**config.mk**
```make
export PLATFORM = asap7
export DESIGN_NAME = brnch_pred_nbit_dyn
export DESIGN_NICKNAME = d
export VERILOG_FILES = /design/src/rtl/brnch_pred_nbit_dyn.sv
export SDC_FILE = /design/constraint.sdc
export NUM_CORES = 1
export LEC_CHECK = 0
export ABC_AREA = 1
export ABC_CLOCK_PERIOD_IN_PS = 1067
export BUFFER_PORTS_ARGS = -buffer_cell BUFx2_ASAP7_75t_R
export CORE_ASPECT_RATIO = 0.7
export CORE_MARGIN = 0.5
export CORE_UTILIZATION = 50
export CORNER = TC
export CTS_CLUSTER_SIZE = 14
export DETAILED_ROUTE_END_ITERATION = 6
export GPL_ROUTABILITY_DRIVEN = 0
export PLACE_DENSITY = 0.69
export SKIP_LAST_GASP = 1
export SYNTH_ARGS = -nofsm -noshare
export SYNTH_HDL_FRONTEND = slang
export SYNTH_SLANG_ARGS = --single-unit
```
**constraint.sdc**
```tcl
# times in ps, capacitances in fF
create_clock -name clk -period 1067 [get_ports clk]
set_input_delay 213.4 -clock clk [delete_from_list [all_inputs] [get_ports clk]]
set_output_delay 213.4 -clock clk [all_outputs]
set_load 1 [all_outputs]
```
**src/rtl/brnch_pred_nbit_dyn.sv**
```systemverilog
// rtl/brnch_pred_nbit_dyn.sv - n-bit saturating-counter branch predictor, bimodal or gshare indexed
module brnch_pred_nbit_dyn #(
    parameter int IDX_W  = 5,
    parameter int CNT_W  = 2,
    parameter int MODE   = 0,
    parameter int GHR_W  = 5,
    parameter int STAT_W = 16
) (
    input  logic              clk,
    input  logic              rst_n,
    input  logic              brch_instr_detectd_IF,
    input  logic [IDX_W-1:0]  branch_addr_IF,
    input  logic              brch_instr_detectd_ID,
    input  logic              brch_hazard_stall,
    input  logic              actual_brch_result,
    output logic              prediction,
    output logic              flush,
    output logic [STAT_W-1:0] perf_brnch_cnt,
    output logic [STAT_W-1:0] perf_mispred_cnt
);

    localparam int               DEPTH   = 1 << IDX_W;
    localparam logic [CNT_W-1:0] CNT_RST = CNT_W'((1 << (CNT_W - 1)) - 1);
    localparam logic [CNT_W-1:0] CNT_MAX = '1;

    logic [CNT_W-1:0] cnt_tbl [DEPTH];
    logic [GHR_W-1:0] ghr_q;
    logic [GHR_W-1:0] ghr_nxt;
    logic [IDX_W-1:0] ghr_ext;
    logic [IDX_W-1:0] idx_if;
    logic [IDX_W-1:0] idx_id;
    logic [CNT_W-1:0] cnt_id;
    logic             pred_id;
    logic             res;

    always_comb begin
        ghr_ext              = '0;
        ghr_ext[GHR_W-1:0]   = ghr_q;
    end

    generate
        if (GHR_W == 1) begin : g_ghr_one
            assign ghr_nxt = actual_brch_result;
        end else begin : g_ghr_shift
            assign ghr_nxt = {ghr_q[GHR_W-2:0], actual_brch_result};
        end
    endgenerate

    assign idx_if     = (MODE == 1) ? (branch_addr_IF ^ ghr_ext) : branch_addr_IF;
    assign prediction = brch_instr_detectd_IF & ~brch_hazard_stall & cnt_tbl[idx_if][CNT_W-1];
    assign res        = brch_instr_detectd_ID & ~brch_hazard_stall;
    assign flush      = res & (actual_brch_result != pred_id);
    assign cnt_id     = cnt_tbl[idx_id];

    // Lookup reads the registered table, so a same-cycle update is not bypassed.
    always_ff @(posedge clk) begin
        if (!rst_n) begin
            for (int i = 0; i < DEPTH; i++) begin
                cnt_tbl[i] <= CNT_RST;
            end
        end else if (res) begin
            if (actual_brch_result) begin
                if (cnt_id != CNT_MAX) begin
                    cnt_tbl[idx_id] <= cnt_id + 1'b1;
                end
            end else if (cnt_id != '0) begin
                cnt_tbl[idx_id] <= cnt_id - 1'b1;
            end
        end
    end

    always_ff @(posedge clk) begin
        if (!rst_n) begin
            pred_id          <= 1'b0;
            idx_id           <= '0;
            ghr_q            <= '0;
            perf_brnch_cnt   <= '0;
            perf_mispred_cnt <= '0;
        end else begin
            if (!brch_hazard_stall) begin
                pred_id <= prediction;
                idx_id  <= idx_if;
            end
            if (res) begin
                // History holds only resolved outcomes, never speculative ones.
                if (MODE == 1) begin
                    ghr_q <= ghr_nxt;
                end
                if (perf_brnch_cnt != '1) begin
                    perf_brnch_cnt <= perf_brnch_cnt + 1'b1;
                end
                if (flush && (perf_mispred_cnt != '1)) begin
                    perf_mispred_cnt <= perf_mispred_cnt + 1'b1;
                end
            end
        end
    end

endmodule

```
# After elaboration in Yosys (flattened, before gate mapping)
# Memories as Yosys holds them, arrays and structs flattened. A register that Yosys moved wholly into a read port is not among the register bits.
# Cells that the tools add are included.
# classes
addsub,4
muxes,17
reduce_logical,5
n_bitwise,6
n_eq_ne,4
# ops
cell,count
$add 16x1->16 const B,2
$ne 16x16->1 const B,2
$mux 5,3
$mux 1,12
$and 1x1->1,4
$mux 2,2
$reduce_and 2->1,2
$add 2x1->2 const B,1
$ne 2x2->1 const B,1
$reduce_bool 2->1,1
$reduce_or 2->1,1
$sub 2x1->2 const B,1
$logic_and 1x1->1,1
$ne 1x1->1,1
$not 1->1,1
$or 1x1->1,1
# totals
memories,1
register_bits,38
out_inout_bits,34
ram_bits,64
# memory_table
name,depth,word_bits,read_ports,rd_ports_with_merged_regs,wr,line,text
cnt_tbl,32,2,2,1,32,26,logic [CNT_W-1:0] cnt_tbl [DEPTH];

# Depth between registers and ports, before layout
# Gate-level depths: netlist of run 1.
# logic_depth
word_depth,9
ltp_mapped,16

# Worst setup path before layout of run 1
# OpenSTA, ideal clock, no wires.
# synth_timing
path_kind,input -> output
start,in branch_addr_IF[0]
end,out prediction
t_required_ps,853.6
path_slack_ps,477.2
t_arrival_ps,376.4
stages,9
path_cell_list,INVx1 BUFx2 AO21x1 AO21x1 OA21x2 AOI21x1 OAI21x1 AOI21x1 OA21x2
# synth_between
elab_chain_len,2
# synth_lines
item,line,text
"start, declared",12,"input logic [IDX_W-1:0] branch_addr_IF,"
$mem_v2 32x2,-,
$and 1x1->1,50,assign prediction = brch_instr_detectd_IF & ~brch_hazard_stall & cnt_tbl[idx_if][CNT_W-1];
"end, declared",16,"output logic prediction,"
# Every way passes these cells.

==> flow_metrics.py, run 1 <==
metrics = {
    "synthesis": {
        "yosysTopAreaCell": "DFFHQNx1",
        "yosysSeqAreaShare": 0.278,
        "syn_nets": 989,
        "avgSynthCellArea_um2": 0.115,
        "ys_seq_elements": 107,
        "syn_area_um2": 112,
        "yosysWarnings": 1,
        "yosysTopAreaCellShare": 0.278,
        "synth_area_leaders": "DFFHQNx1, OAI21x1, AOI21x1",
        "netlist_instances": 978,
        "ys_types": 29,
    },
    "detailed_routing": {
        "route.layer.m2.wl_um": 1120,
        "post_drt_wl_per_cell_um": 2.31,
        "wl_m3_um": 1030,
        "remaining_drc_errors": 0,
        "via_per_inst": 7.50,
        "maxUsedRoutingLayer": "M5",
        "ant_nets": 0,
        "drt_iter0_drc": 129,
        "routed_wirelength_um": 2500,
        "first_pass_iters": 4,
        "vias": 8118,
        "route.m4.wl_um": 313,
    },
    "clocking": {
        "cts.htree.levels": 3,
        "post_cts_resized": 0,
        "clock_latency_ps": 73,
        "cts_tree": "built",
        "cts_buffer_depth": 2,
        "numCtsBuffers": 9,
        "root_buffer": "BUFx4",
        "post-cts-setup-buffers": 0,
        "clk_pin_slew_ps": 36,
        "clock-sinks": 107,
        "ctsHoldBuffers": 0,
    },
    "min_path": {
        "hold_class": "register to register",
    },
    "placement": {
        "io_buffers": 44,
        "hpwl_um": 1840,
        "dpl_cell_area_um2": 114,
        "dp.cells": 1066,
    },
    "timing": {
        "fin_crit_sh": 0.675,
        "period_needed_ps": 721,
        "max_freq_ghz": 1.39,
        "drv_slew": 0,
        "slew_headroom": 0.180,
        "finalSetupViolCount": 0,
        "clock_skew_ps": 6.38,
        "final-hold-violation-count": 0,
        "rsz0062_at_grt": "no",
        "finalSetupTns_ps": 0,
        "tightest_slew_ps": 262,
    },
    "floorplan": {
        "die_x_um": 18.9,
        "dieArea_um2": 256,
        "start_util": 0.507,
        "fp.dieH_um": 13.5,
        "core_um2": 221,
        "num_rows": 46,
        "pin_count": 45,
    },
    "critical_path": {
        "endpoint_kind": "register",
        "path_max_fanout": 35,
        "cpMostUsedCell": "OAI21x1",
        "crit_type": "register to register",
        "slowest_stage": "DFFHQNx2",
        "critPathMaxStageDelay_ps": 143,
        "cp.required_ps": 1123,
        "crit_chain": "BUFx3, NOR2x1, OAI21x1, AOI21x1, OAI21x1, AOI21x1, NOR2x2, BUFx3, NOR2x1, OAI21x1, BUFx3, NAND2x1, OAI21x1",
        "cp.arrival_ps": 777,
        "worst_setup_path_start_kind": "register",
    },
    "final_layout": {
        "final_cell_area_um2": 116,
        "utilization": 0.525,
        "area_delta_synth_final_pct": 3.57,
        "fill_cells": 1174,
        "antenna_cells": 0,
        "fin_cells": 1082,
        "fin_nets": 996,
        "regArea_um2": 31.2,
        "multiInputGateArea_um2": 68.5,
        "layout_common_cells": "INVx1, OAI21x1, NAND2x1, AOI21x1, DFFHQNx1",
        "drive_above_1_share": 0.146,
        "layout_commonest_cell": "INVx1",
    },
    "global_routing": {
        "gr-total-overflow": 0,
        "grt_max_degree": 37,
        "grt_pass1_vias": 6972,
        "grt_usage": 0.121,
        "grt_pass1_wl_um": 3830,
    },
    "power_and_ir_drop": {
        "peakVddDrop_mv": 0.817,
        "power_w": 0.000244,
        "total_leakage_power_nw": 97.1,
        "pwr_density_cell_nw_per_um2": 2100,
    },
    "status": {
        "status": "finished clean",
    },
    "flow_run": {
        "drv_cap": 0,
    },
}
-- flip-flops by register name (all words and copies together), names as in the netlist, named ones only --
register          flops
cnt_tbl              64
idx_id                5
perf_brnch_cnt       16
perf_mispred_cnt     16
pred_id               1
-- cell families (layout without fill, tap and decap cells) --
logic type,after synthesis,count (layout),synth area share
AO/OA/AOI/OAI,313,313,0.316
XOR/XNOR,1,1,0.00143
buffers and inverters,216,228,0.111
flip-flops,107,107,0.278
AND/OR/NAND/NOR,341,341,0.294
-- cells in the mapped netlist --
cell type  count
AND2x2        27
AND3x1        32
AND5x1         3
AO21x1        33
AOI211x1       1
AOI21x1      106
AOI221x1       3
BUFx12f        1
BUFx2         26
BUFx3         12
BUFx4          1
BUFx4f         3
BUFx5          3
BUFx6f         9
DFFHQNx1     107
INVx1        158
INVx2          2
INVx6          1
NAND2x1      125
NAND3x1        2
NOR2x1       104
NOR2x2         2
NOR3x1        38
OA211x2        5
OA21x2        32
OAI21x1      133
OR2x2          5
OR3x1          3
XOR2x2         1
-- area by class of cell --
class	instances	area share
clock buffers	9	0.00791
clock inverters	7	0.0151
inverters	161	0.0616
repair buffers	51	0.0339
multi-input cells	655	0.590
flip-flops and latches	107	0.269
well taps	92	0.0231
-- stage by stage --
stage                     worst slack [ps]  hold WS (ps)
after floorplan                        477          51.9
after global placement                 360          53.5
after detailed placement               355          53.7
after CTS                              351          53.0
after global routing                   318          54.4
final                                  346          52.6
-- path summary, 6_finish.rpt --
check | cells past startpoint | from | slack, ps | end
min | 1 | perf_brnch_cnt[15]$_SDFFE_PN0P_ | 53 | perf_brnch_cnt[15]$_SDFFE_PN0P_
max | 13 | register | 346 | cnt_tbl[21][1]$_SDFFCE_PN0P_
max reg2reg | 13 | register | 346 | cnt_tbl[21][1]$_SDFFCE_PN0P_
min reg2reg | 1 | perf_brnch_cnt[15]$_SDFFE_PN0P_ | 53 | perf_brnch_cnt[15]$_SDFFE_PN0P_
-- worst max-delay path: cells and delay by family (launching register included) --
family,cells,cell delay (ps)
AND/OR/NAND/NOR,4,117
AO/OA/AOI/OAI,6,183
flip-flops,1,143
buffers and inverters,3,236
-- power breakdown --
part | switching [W] | total [W] | internal, W
Sequential | 0.00000369 | 0.000123 | 0.000119
Combinational | 0.0000373 | 0.0000512 | 0.0000139
Clock | 0.0000489 | 0.0000701 | 0.0000212
-- routing by layer --
layer	vias up	track usage
M7	-	0
M6	0	0
M5	0	0.0188
M4	55	0.0409
M3	560	0.202
M2	4359	0.331
M1	3144	-
(Power assumes the default switching activity.)
==> run 2: changes to the inputs <==
ABC_CLOCK_PERIOD_IN_PS = 650   (was 1067)
PLACE_DENSITY = 0.72   (was 0.69)
clock period = 650 ps   (was 1067 ps; I/O delays follow)
==> run 2 against run 1 <==
Net effect:
- count of clock-buffer cells in the layout grew 4
- register-to-register slack lost 260 ps
- sequential cell count is the same
- worst hold slack lost 0.20 ps
- critical path type unchanged
- highest routed layer unchanged
==> flow_metrics.py, run 2 (synthesis results as in run 1) <==
metrics = {
    "critical_path": {
        "critPathMaxStageDelay_ps": 89,
        "crit_chain": "BUFx6f, NOR2x1, OAI21x1, AOI21x1, OAI21x1, AOI21x1, NOR2x2, NOR2x1, OAI21x1, BUFx6f, NAND2x1, OAI21x1",
        "ff2ff_setup_slack_ps": 86,
        "cpMostUsedCell": "OAI21x1",
        "cp.required_ps": 709,
        "endpoint_kind": "register",
        "worst_setup_path_start_kind": "register",
        "crit_type": "register to register",
        "cp.arrival_ps": 623,
        "slowest_stage": "OAI21x1",
        "path_max_fanout": 61,
    },
    "placement": {
        "dp.cells": 1072,
        "io_buffers": 44,
        "hpwl_um": 1750,
        "post-place-ws_ps": 112,
    },
    "timing": {
        "slew_headroom": 0.387,
        "drv_slew": 0,
        "final-hold-violation-count": 0,
        "tightest_slew_ps": 196,
        "rsz0062_at_grt": "no",
        "finalSetupTns_ps": 0,
        "period_needed_ps": 564,
        "max_freq_ghz": 1.77,
        "clock_skew_ps": 6.93,
        "layout_setup_ws_ps": 86.3,
        "finalSetupViolCount": 0,
        "fin_crit_sh": 0.867,
    },
    "final_layout": {
        "fill_cells": 1193,
        "drive_above_1_share": 0.152,
        "layout_common_cells": "INVx1, OAI21x1, NAND2x1, AOI21x1, DFFHQNx1",
        "regMostFlops": "cnt_tbl",
        "utilization": 0.526,
        "fin_nets": 1002,
        "largest_register_ffs": 64,
        "area_delta_synth_final_pct": 3.76,
        "largestRegisters": "cnt_tbl x64, perf_brnch_cnt x16, perf_mispred_cnt x16",
        "antenna_cells": 0,
        "layout_commonest_cell": "INVx1",
        "fin_cells": 1088,
    },
    "detailed_routing": {
        "drt_iter0_drc": 114,
        "via_per_inst": 7.57,
        "routed_wirelength_um": 2480,
        "remaining_drc_errors": 0,
        "ant_nets": 0,
        "vias": 8233,
        "first_pass_iters": 4,
        "post_drt_wl_per_cell_um": 2.28,
    },
    "floorplan": {
        "die_x_um": 18.9,
        "core_um2": 221,
        "pin_count": 45,
        "num_rows": 46,
        "start_util": 0.507,
        "fp.dieH_um": 13.5,
        "dieArea_um2": 256,
    },
    "clocking": {
        "post_cts_resized": 0,
        "root_buffer": "BUFx4",
        "clk_pin_slew_ps": 33,
        "cts_tree": "built",
        "ctsHoldBuffers": 0,
        "cts_buffer_depth": 2,
        "numCtsBuffers": 9,
        "clock_latency_ps": 72,
        "post-cts-setup-buffers": 0,
        "cts.htree.levels": 3,
        "clock-sinks": 107,
    },
    "power_and_ir_drop": {
        "pwr_density_cell_nw_per_um2": 3460,
        "total_leakage_power_nw": 98.1,
        "peakVddDrop_mv": 1.65,
    },
    "global_routing": {
        "grt_max_degree": 62,
        "grt_usage": 0.121,
        "grt_pass1_wl_um": 3770,
        "grt_pass1_vias": 6915,
        "gr-total-overflow": 0,
    },
    "min_path": {
        "hold_class": "register to register",
    },
    "flow_run": {
        "drv_cap": 0,
    },
    "status": {
        "status": "finished clean",
    },
}
run 2: cell types whose count changed in the layout (fill, tap and decap cells not counted), moves of 2 or more:
cell / previous run / this run
BUFx6f: 0 / 4
BUFx3: 6 / 9
CKINVDCx5p33: 0 / 2
CKINVDCx6p67: 2 / 0
INVx5: 2 / 0
run 2: area by class of cell:
cell class | instances | area, um^2 | share of cell area
multi-input combinational | 655 | 68.5 | 0.589
inverter | 161 | 7.16 | 0.0615
clock buffer | 13 | 1.52 | 0.0130
sequential | 107 | 31.2 | 0.268
tap | 92 | 2.68 | 0.0230
clock inverter | 3 | 0.714 | 0.00614
timing repair buffer | 57 | 4.58 | 0.0393
run 2: power breakdown:
group	leakage [nW]	internal, W	switching, W	total, W
sequential	23.4	0.000196	0.00000274	0.000199
combinational	72.5	0.0000238	0.0000653	0.0000892
clock	2.25	0.0000452	0.0000692	0.000114
run 2: path summary, 6_finish.rpt:
path	startpoint	endpoint	depth (start not counted)
hold / removal	perf_mispred_cnt[15]$_SDFFE_PN0P_	perf_mispred_cnt[15]$_SDFFE_PN0P_	1
setup / recovery	register	cnt_tbl[3][1]$_SDFFCE_PN0P_	12
setup reg to reg	register	cnt_tbl[3][1]$_SDFFCE_PN0P_	12
hold reg to reg	perf_mispred_cnt[15]$_SDFFE_PN0P_	perf_mispred_cnt[15]$_SDFFE_PN0P_	1
run 2: metrics by stage:
| step | instance area, um^2 | hold WS [ps] | power, W |
|---|---|---|---|
| floorplan | 112 | 51.9 | 0.000288 |
| global placement | 114 | 53.4 | 0.000295 |
| global route | 116 | 54.8 | 0.000413 |
| CTS | 116 | 53.2 | 0.000403 |
| finish | 116 | 52.4 | 0.000402 |
| detailed placement | 114 | 53.7 | 0.000295 |
run 2: layer usage:
| metal | track usage | routed length (um) |
|---|---|---|
| M2 | 0.335 | 1110 |
| M3 | 0.197 | 1000 |
| M4 | 0.0368 | 327 |
| M5 | 0.0215 | 36 |
| M6 | 0 | 0 |
| M7 | 0 | 0 |
run 2: critical path: cells and delay by family (launching register included):
kind	cells	cell delay (ps)
and+or+nand+nor	4	136
AOI/OAI and AO/OA	6	171
DFF	1	73
buffers and inverters	2	104
==> run 3: changes to the inputs <==
CORE_UTILIZATION = 56   (was 50)
PLACE_DENSITY = 0.79   (was 0.72)
==> run 3 against run 2 <==
Net effect:
- clock power increased by 7%
- via count fell by 1.9%
- global-route usage grew 0.72 points
- first-iteration DRC count shrank 30%
- routed wire length fell by 5.3%
- count of clock-buffer cells in the layout unchanged
- worst hold slack gained 0.59 ps
- sequential cell count unchanged
- combinational power decreased by 1%
- largest power group unchanged
- highest routed layer is now M6
==> flow_metrics.py, run 3 (synthesis results as in run 1) <==
metrics = {
    "status": {
        "status": "finished clean",
    },
    "power_and_ir_drop": {
        "swShare": 0.331,
        "p_int_w": 0.000274,
        "power_frac_seq": 0.487,
        "power_frac_comb": 0.215,
        "power_w": 0.000410,
        "pwr-share-clk": 0.298,
        "switching_power_w": 0.000135,
        "pwr_density_cell_nw_per_um2": 3520,
        "total_leakage_power_nw": 98.6,
        "peakVddDrop_mv": 1.40,
    },
    "detailed_routing": {
        "remaining_drc_errors": 0,
        "route.m4.wl_um": 381,
        "routed_wirelength_um": 2350,
        "route.layer.m2.wl_um": 964,
        "post_drt_wl_per_cell_um": 2.16,
        "first_pass_iters": 3,
        "wl_m3_um": 963,
        "vias": 8080,
        "maxUsedRoutingLayer": "M6",
        "via_per_inst": 7.45,
        "drt_iter0_drc": 80,
        "ant_nets": 0,
    },
    "final_layout": {
        "largest_register_ffs": 64,
        "layout_common_cells": "INVx1, OAI21x1, NAND2x1, AOI21x1, DFFHQNx1",
        "drive_above_1_share": 0.153,
        "fin_nets": 1004,
        "final_cell_area_um2": 116,
        "regMostFlops": "cnt_tbl",
        "layout_commonest_cell": "INVx1",
        "antenna_cells": 0,
        "fin_cells": 1084,
        "area_delta_synth_final_pct": 3.66,
        "largestRegisters": "cnt_tbl x64, perf_brnch_cnt x16, perf_mispred_cnt x16",
    },
    "placement": {
        "dp.cells": 1068,
        "io_buffers": 44,
        "hpwl_um": 1740,
        "dpl_cell_area_um2": 114,
    },
    "timing": {
        "finalSetupTns_ps": 0,
        "fin_crit_sh": 0.829,
        "clock_skew_ps": 5.69,
        "rsz0062_at_grt": "no",
        "slew_headroom": 0.320,
        "finalSetupViolCount": 0,
        "drv_slew": 0,
        "tightest_slew_ps": 218,
        "max_freq_ghz": 1.86,
        "final-hold-violation-count": 0,
        "period_needed_ps": 539,
    },
    "flow_run": {
        "drv_cap": 0,
    },
    "critical_path": {
        "worst_setup_path_start_kind": "input port",
        "cp.required_ps": 520,
        "cp.arrival_ps": 409,
        "r2r-end": "cnt_tbl[2][1]$_SDFFCE_PN0P_",
        "crit_type": "input port to output pin",
        "path_max_fanout": 22,
        "reg2reg_depth": 13,
        "ff2ff_setup_slack_ps": 129,
        "endpoint_kind": "output pin",
    },
    "min_path": {
        "holdPathStages": 1,
        "hold_class": "register to register",
        "hold_end": "perf_mispred_cnt[15]$_SDFFE_PN0P_",
        "hold_start": "perf_mispred_cnt[15]$_SDFFE_PN0P_",
    },
    "clocking": {
        "cts_tree": "built",
        "cts.htree.levels": 3,
        "clock_latency_ps": 70,
        "post_cts_resized": 0,
        "numCtsBuffers": 9,
        "post-cts-setup-buffers": 0,
        "ctsHoldBuffers": 0,
        "root_buffer": "BUFx4",
        "cts_buffer_depth": 2,
        "clk_pin_slew_ps": 31,
        "clock-sinks": 107,
    },
    "floorplan": {
        "die_x_um": 17.9,
        "fp.dieH_um": 12.8,
        "dieArea_um2": 230,
        "core_um2": 196,
        "start_util": 0.573,
        "num_rows": 43,
        "pin_count": 45,
    },
    "global_routing": {
        "grt_pass1_vias": 7113,
        "grt_usage": 0.128,
        "grt_pass1_wl_um": 3650,
        "grt_max_degree": 47,
        "gr-total-overflow": 0,
    },
}
==> run 3: cell types whose count changed in the layout (fill, tap and decap cells not counted), sizes merged <==
cell	delta
INV	+1
CKINVDC	-1
BUF	+2
==> run 3: metrics by stage <==
step | hold slack [ps] | worst slack (ps) | util
detailed placement | 53.9 | 116 | 0.583
finish | 53.0 | 111 | 0.595
CTS | 53.4 | 115 | 0.595
floorplan | 51.9 | 227 | -
global placement | 53.5 | 120 | 0.583
global route | 55.2 | 101 | 0.595
==> run 3: worst max-delay path by stage <==
stage                       from         end  depth (start not counted)
3_5_place_dp   branch_addr_IF[0]  prediction                         10
5_1_grt        branch_addr_IF[0]  prediction                         10
4_1_cts        branch_addr_IF[0]  prediction                         10
6_report       branch_addr_IF[0]  prediction                         10
2_1_floorplan  branch_addr_IF[0]  prediction                          9
3_3_place_gp   branch_addr_IF[0]  prediction                         10
==> run 3: cell type report <==
class                   instances  area, um^2
well taps                      86        2.51
flip-flops and latches        107        31.2
inverters                     161        7.16
repair buffers                 59        4.64
fillers                      1064        79.3
clock inverters                 3       0.496
multi-input cells             655        68.5
clock buffers                  13        1.75
==> run 3: metal layers <==
layer,track usage,vias up
M7,0,-
M1,-,3160
M3,0.211,565
M2,0.338,4305
M4,0.0598,48
M6,0,0
M5,0.0210,2
==> run 3: critical path, cell delays in order <==
cell and delay [ps]:
BUFx2 49, INVx1 60, AO21x1 37, AO21x1 22, OA21x2 19, AOI21x1 14
OAI21x1 14, AOI21x1 13, OA21x2 25, BUFx2 20
==> run 3: power by group through the flow <==
stage               Sequential (W)  Combinational [W]  Clock (W)
floorplan                 0.000206          0.0000812          0
global placement          0.000208          0.0000869          0
detailed placement        0.000208          0.0000875          0
CTS                       0.000199          0.0000878   0.000123
global route              0.000199          0.0000915   0.000129
finish                    0.000199          0.0000881   0.000122
